<file path="src/rtl/simon_core_sched.sv">
// simon_core_sched
//   Two-client round-robin scheduler in front of a single SIMON block-cipher
//   core (default 48/96: N=24, M=4). It owns every core handshake, keeps
//   one key per client, reloads the core key only when the owner, direction
//   or key content changed, and buffers one result per client.
//
// Ports
//   clk, R                      clock, synchronous active-high reset
//   key_set, key_in             per-client key write strobe and key value
//   in_valid/in_ready           per-client request handshake
//   in_enc_dec, in_block        per-client direction (1=encrypt) and block
//   out_valid/out_ready         per-client result buffer handshake
//   out_data                    per-client result buffer contents
//   newKey, newData, readData   core requests
//   enc_dec, KEY, BLOCK         core direction, key and block
//   loadKey, loadData, doneData core acknowledges
//   outData                     core result
module simon_core_sched #(
  parameter int N = 24,
  parameter int M = 4
) (
  input  logic                        clk,
  input  logic                        R,
  input  logic [1:0]                  key_set,
  input  logic [1:0][M-1:0][N-1:0]    key_in,
  input  logic [1:0]                  in_valid,
  output logic [1:0]                  in_ready,
  input  logic [1:0]                  in_enc_dec,
  input  logic [1:0][1:0][N-1:0]      in_block,
  output logic [1:0]                  out_valid,
  input  logic [1:0]                  out_ready,
  output logic [1:0][1:0][N-1:0]      out_data,
  output logic                        newKey,
  output logic                        newData,
  output logic                        readData,
  output logic                        enc_dec,
  output logic [M-1:0][N-1:0]         KEY,
  output logic [1:0][N-1:0]           BLOCK,
  input  logic                        loadKey,
  input  logic                        loadData,
  input  logic                        doneData,
  input  logic [1:0][N-1:0]           outData
);

  typedef enum logic [2:0] {
    S_IDLE,
    S_KEY_REQ,
    S_DATA_REQ,
    S_BUSY,
    S_READ
  } state_e;

  state_e                     state_q, state_d;
  logic                       last_grant_q, last_grant_d;
  logic                       cur_q, cur_d;
  logic [1:0][M-1:0][N-1:0]   key_q, key_d;
  logic [1:0]                 key_ok_q, key_ok_d;
  logic [1:0]                 stale_q, stale_d;
  logic                       loaded_ok_q, loaded_ok_d;
  logic                       loaded_owner_q, loaded_owner_d;
  logic                       loaded_dir_q, loaded_dir_d;
  logic [1:0]                 out_valid_q, out_valid_d;
  logic [1:0][1:0][N-1:0]     out_data_q, out_data_d;
  logic [M-1:0][N-1:0]        core_key_q, core_key_d;
  logic [1:0][N-1:0]          core_blk_q, core_blk_d;
  logic                       core_dir_q, core_dir_d;
  // Remembers a key rewrite of the current client while its key load is
  // pending, so the load acknowledge does not wipe the new stale mark.
  logic                       kset_req_q, kset_req_d;

  logic [1:0] eligible;
  logic       grant;
  logic       accept;
  logic       reload;

  // Eligibility and arbitration depend only on registered state plus the
  // request inputs, so in_ready is a clean function of the current cycle.
  always_comb begin
    for (int c = 0; c < 2; c++) begin
      eligible[c] = (state_q == S_IDLE) & in_valid[c] & key_ok_q[c]
                  & ~out_valid_q[c] & ~key_set[c];
    end
    if (&eligible) grant = ~last_grant_q;
    else           grant = eligible[1];
    in_ready[0] = eligible[0] & ~grant & ~R;
    in_ready[1] = eligible[1] &  grant & ~R;
    accept      = |in_ready;
    reload      = ~loaded_ok_q | (loaded_owner_q != grant)
                | (loaded_dir_q != in_enc_dec[grant]) | stale_q[grant];
  end

  // NOTE: every signal written here is given its default first, so no path
  // through the case statement leaves one unassigned and no latch is inferred.
  always_comb begin
    state_d        = state_q;
    last_grant_d   = last_grant_q;
    cur_d          = cur_q;
    key_d          = key_q;
    key_ok_d       = key_ok_q;
    stale_d        = stale_q;
    loaded_ok_d    = loaded_ok_q;
    loaded_owner_d = loaded_owner_q;
    loaded_dir_d   = loaded_dir_q;
    out_data_d     = out_data_q;
    core_key_d     = core_key_q;
    core_blk_d     = core_blk_q;
    core_dir_d     = core_dir_q;
    kset_req_d     = kset_req_q;
    newKey         = 1'b0;
    newData        = 1'b0;
    readData       = 1'b0;

    // Consume first; a capture below overrides it for the same client.
    out_valid_d = out_valid_q & ~out_ready;

    // Key writes are honoured in every state and force a reload later.
    for (int c = 0; c < 2; c++) begin
      if (key_set[c]) begin
        key_d[c]    = key_in[c];
        key_ok_d[c] = 1'b1;
        stale_d[c]  = 1'b1;
      end
    end

    unique case (state_q)
      S_IDLE: begin
        if (accept) begin
          cur_d        = grant;
          core_blk_d   = in_block[grant];
          core_dir_d   = in_enc_dec[grant];
          last_grant_d = grant;
          if (reload) begin
            core_key_d = key_q[grant];
            kset_req_d = 1'b0;
            state_d    = S_KEY_REQ;
          end else begin
            state_d    = S_DATA_REQ;
          end
        end
      end
      S_KEY_REQ: begin
        newKey = 1'b1;
        if (key_set[cur_q]) kset_req_d = 1'b1;
        if (loadKey) begin
          loaded_owner_d = cur_q;
          loaded_dir_d   = core_dir_q;
          loaded_ok_d    = 1'b1;
          if (!kset_req_q && !key_set[cur_q]) stale_d[cur_q] = 1'b0;
          state_d        = S_DATA_REQ;
        end
      end
      S_DATA_REQ: begin
        newData = 1'b1;
        if (loadData) state_d = S_BUSY;
      end
      S_BUSY: begin
        if (doneData) begin
          out_data_d[cur_q]  = outData;
          out_valid_d[cur_q] = 1'b1;
          state_d            = S_READ;
        end
      end
      S_READ: begin
        readData = 1'b1;
        if (!doneData) state_d = S_IDLE;
      end
      default: state_d = S_IDLE;
    endcase
  end

  // NOTE: state is updated only with non-blocking assignments so every
  // register samples the values computed in the previous cycle.
  always_ff @(posedge clk) begin
    if (R) begin
      state_q        <= S_IDLE;
      last_grant_q   <= 1'b1;
      cur_q          <= 1'b0;
      // NOTE: the key store is small and must be wiped on reset (stored keys
      // are lost), so it is reset like any other register.
      key_q          <= '0;
      key_ok_q       <= '0;
      stale_q        <= '0;
      loaded_ok_q    <= 1'b0;
      loaded_owner_q <= 1'b0;
      loaded_dir_q   <= 1'b0;
      out_valid_q    <= '0;
      out_data_q     <= '0;
      core_key_q     <= '0;
      core_blk_q     <= '0;
      core_dir_q     <= 1'b1;
      kset_req_q     <= 1'b0;
    end else begin
      state_q        <= state_d;
      last_grant_q   <= last_grant_d;
      cur_q          <= cur_d;
      key_q          <= key_d;
      key_ok_q       <= key_ok_d;
      stale_q        <= stale_d;
      loaded_ok_q    <= loaded_ok_d;
      loaded_owner_q <= loaded_owner_d;
      loaded_dir_q   <= loaded_dir_d;
      out_valid_q    <= out_valid_d;
      out_data_q     <= out_data_d;
      core_key_q     <= core_key_d;
      core_blk_q     <= core_blk_d;
      core_dir_q     <= core_dir_d;
      kset_req_q     <= kset_req_d;
    end
  end

  assign out_valid = out_valid_q;
  assign out_data  = out_data_q;
  assign KEY       = core_key_q;
  assign BLOCK     = core_blk_q;
  assign enc_dec   = core_dir_q;

endmodule

</file>
<file path="config.mk">
export PLATFORM = ihp-sg13g2
export DESIGN_NAME = simon_core_sched
export DESIGN_NICKNAME = d
export VERILOG_FILES = /design/src/rtl/simon_core_sched.sv
export SDC_FILE = /design/constraint.sdc
export NUM_CORES = 1
export LEC_CHECK = 0
export BUFFER_PORTS_ARGS = -buffer_cell sg13g2_buf_2
export CORE_UTILIZATION = 58
export DETAILED_ROUTE_END_ITERATION = 16
export GPL_ROUTABILITY_DRIVEN = 1
export PLACE_DENSITY = 0.88
export SYNTH_ARGS = -nofsm -noshare
export SYNTH_HDL_FRONTEND = slang
export SYNTH_SLANG_ARGS = --single-unit
</file>
<file path="constraint.sdc">
create_clock -name clk -period 2.45 [get_ports clk]
set_clock_uncertainty 0.15 [all_clocks]
set_input_delay 0.245 -clock clk [delete_from_list [all_inputs] [get_ports clk]]
set_output_delay 0.245 -clock clk [all_outputs]
set_load 0.02 [all_outputs]
</file>
==> flow_metrics.env <==
export IMPL_filler_cell_count=1962
export IMPL_drt_total_wl_um=126000
export IMPL_htreeDepth=3
export IMPL_vdd_drop_max_v=0.0119
export IMPL_ys_seq_area_frac=0.569
export IMPL_synth_cell_types=33
export IMPL_gp_congestion=0.608
export IMPL_worstPathMaxFanout=7
export IMPL_ys_warn_count=1
export IMPL_switching_power_mw=3.13
export IMPL_worstRegToRegCells=9
export IMPL_cts_tree="built"
export IMPL_hold_ws_ns=0.0355
export IMPL_relSlewSlack=0.857
export IMPL_layout_common_cells="buf_2, dfrbpq_1, tiehi"
export IMPL_hold_depth=4
export IMPL_cts_path_max_buffers=3
export IMPL_fmax_ghz=0.425
export IMPL_synth_mux_area_frac=0.0917
export IMPL_min_period_ns=2.36
export IMPL_path_class="flop to flop"
export IMPL_die_area_um2=85800
export IMPL_rsz0062_at_grt="no"
export IMPL_r2r_start="out_valid[1]"
export IMPL_syn_area_um2=38600
export IMPL_antenna_found_initial=1
export IMPL_r2r_setup_slack_ns=0.09
export IMPL_netlist_instances=2125
export IMPL_synth_compound_area_frac=0.0844
export IMPL_layout_commonest_cell="buf_2"
export IMPL_slew_violations=0
export IMPL_row_count=67
export IMPL_ios=597
export IMPL_hold_viol_final=0
export IMPL_worst_setup_path_end_kind="flop"
export IMPL_core_area_um2=65200
export IMPL_cts_setup_buffers=0
export IMPL_numClockSinks=448
export IMPL_post_route_util=0.839
export IMPL_tns_ns=0
export IMPL_via_per_inst=6.36
export IMPL_finalCritPeriodShare=0.961
export IMPL_drv_fanout=0
export IMPL_dpl_cell_count=3246
export IMPL_grt_pass1_vias=21826
export IMPL_dr_pass1_iters=5
export IMPL_area_delta_synth_final_pct=41.6
export IMPL_clkTransAtPathRegs_ns=0.03
export IMPL_die_height_um=293
export IMPL_cp_endpoint="BLOCK[33]"
export IMPL_grt_first_pass_wirelength_um=181000
export IMPL_worst_slew_pin_slew_ns=0.359
export IMPL_required_ns=2.52
export IMPL_r2r_end="BLOCK[33]"
export IMPL_setup_viol=0
export IMPL_cts_root_buf="buf_8"
export IMPL_dp_hpwl_um=76100
export IMPL_synth_comb_area_leader="simple AND/OR/NAND/NOR gates"
export IMPL_ant_nets=0
export IMPL_grt_usage=0.186
export IMPL_synth_flop_cell="dfrbpq_1"
export IMPL_switching_share=0.177
export IMPL_power_leakage_nw=1180
export IMPL_grt_ovfl_total=0
export IMPL_p_comb_frac=0.086
export IMPL_cts_buffers_inserted=65
export IMPL_place_area_um2=47400
export IMPL_dieWidth_um=293
export IMPL_cap_violations=0
export IMPL_start_util=0.592
export IMPL_intPower_mw=14.5
export IMPL_well_tap_count=0
export IMPL_io_buffers=596
export IMPL_insertion_delay_ns=0.35
export IMPL_clock_power_share=0.329
export IMPL_vias=22812
export IMPL_critPathArrivalTime_ns=2.43
export IMPL_power_frac_seq=0.584
export IMPL_synth_xor_area_frac=0.000752
export IMPL_wl_per_cell_um=35.1
export IMPL_setup_worst_path_start="out_valid[1]"
export IMPL_hp_class="input pin to flop"
export IMPL_status="finished clean"
export IMPL_fin_nets=3938
export IMPL_fin_area_um2=54700
export IMPL_grt_max_degree=9
export IMPL_syn_area_per_cell_um2=18.2
export IMPL_power_density_nw_per_um2=323
export IMPL_cp_start_kind="flop"
export IMPL_drive_gt1_frac=0.195
export IMPL_synth_seq_cells=448
export IMPL_first_iter_violations=2617
export IMPL_yosys_area_share_simple=0.204
export IMPL_drc_errors=0
export IMPL_finalNonFillerCells=3588
==> worst max-delay path, cell delays in order (launching register included) <==
cell and delay [ns]:
dfrbpq_1 0.22, nor2b_2 0.23, a22oi_1 0.20, nor3_1 0.28, buf_1 0.26, buf_1 0.14, buf_1 0.16, and3_1 0.15
dlygate4sd3_1 0.38, nor3_1 0.04
==> area by class of cell <==
type / instances / area [µm²] / area share
Multi-Input combinational cell: 1487 / 14700 / 0.269
Antenna cell: 1 / 5.44 / 0.0000996
Tie cell: 448 / 3250 / 0.0595
Inverter: 4 / 21.8 / 0.000398
Timing Repair Buffer: 1135 / 12000 / 0.219
Sequential cell: 448 / 21900 / 0.402
Clock buffer: 65 / 2750 / 0.0504
==> layer usage <==
metal	routed length, µm	vias to the layer above	GRT usage
Metal5	215	-	0
Metal4	16200	47	0.0414
Metal3	47600	1932	0.244
Metal2	61800	10893	0.487
Metal1	-	9940	-
==> state kept, by name (all words and copies together) (netlist names) <==
signal          flops
key_q             192
KEY                96
out_data           96
BLOCK              48
state_q             3
key_ok_q            2
out_valid           2
stale_q             2
cur_q               1
enc_dec             1
kset_req_q          1
last_grant_q        1
loaded_dir_q        1
loaded_ok_q         1
loaded_owner_q      1
==> metrics by stage <==
step | setup slack [ns] | power, mW
finish | 0.0947 | 17.7
floorplan | 0.882 | 11.0
global placement | 0.289 | 11.4
CTS | 0.144 | 17.3
global route | 0.0212 | 18.0
detailed placement | 0.181 | 11.5
==> cells by family (layout without fill, tap and decap cells) <==
family	Yosys count	in the layout
compound gates	357	357
xor+xnor	2	2
buf+inv	189	1204
flops	448	448
mux	195	195
other cells	1	449
simple gates	933	933
==> how the worst min path moves through the flow <==
stage	endpoint	slack, ns	startpoint
final	BLOCK[9]	0.04	in_block[9]
after detailed placement	out_data[78]	0.14	out_data[78]
after CTS	BLOCK[17]	0.0001	in_block[17]
after global routing	BLOCK[47]	0.01	in_block[95]
after floorplan	key_ok_q[0]	0.12	key_ok_q[0]
after global placement	out_data[50]	0.14	out_data[50]
==> cell usage after synthesis (3+ instances only) <==
cell	n	area (µm²)
buf_2	35	318
nand2b_1	198	1800
buf_16	5	227
buf_4	18	261
o21ai_1	54	490
mux2_1	195	3540
inv_1	4	21.8
nor2_1	61	443
nor2b_1	100	907
nor2b_2	3	38.1
and2_1	4	36.3
dfrbpq_1	448	21900
nor3_1	55	499
buf_1	116	842
and3_1	52	660
buf_8	11	259
a21oi_1	298	2700
or3_1	3	38.1
nand3_1	55	499
nand2_1	391	2840
==> repair_timing <==
item / in CTS / in global routing
hold buffers: 276 / 0
endpoints found under the hold margin: 314 / 0
endpoints found under the setup margin: 0 / 7
resized for setup: 0 / 5
==> power by group through the flow <==
stage	logic, mW	clock network, mW	registers (mW)
floorplan	0.650	0	10.4
finish	1.52	5.82	10.3
CTS	1.39	5.61	10.3
global route	1.61	6.04	10.3
global placement	1.07	0	10.4
detailed placement	1.10	0	10.4
(Power assumes the default switching activity.)
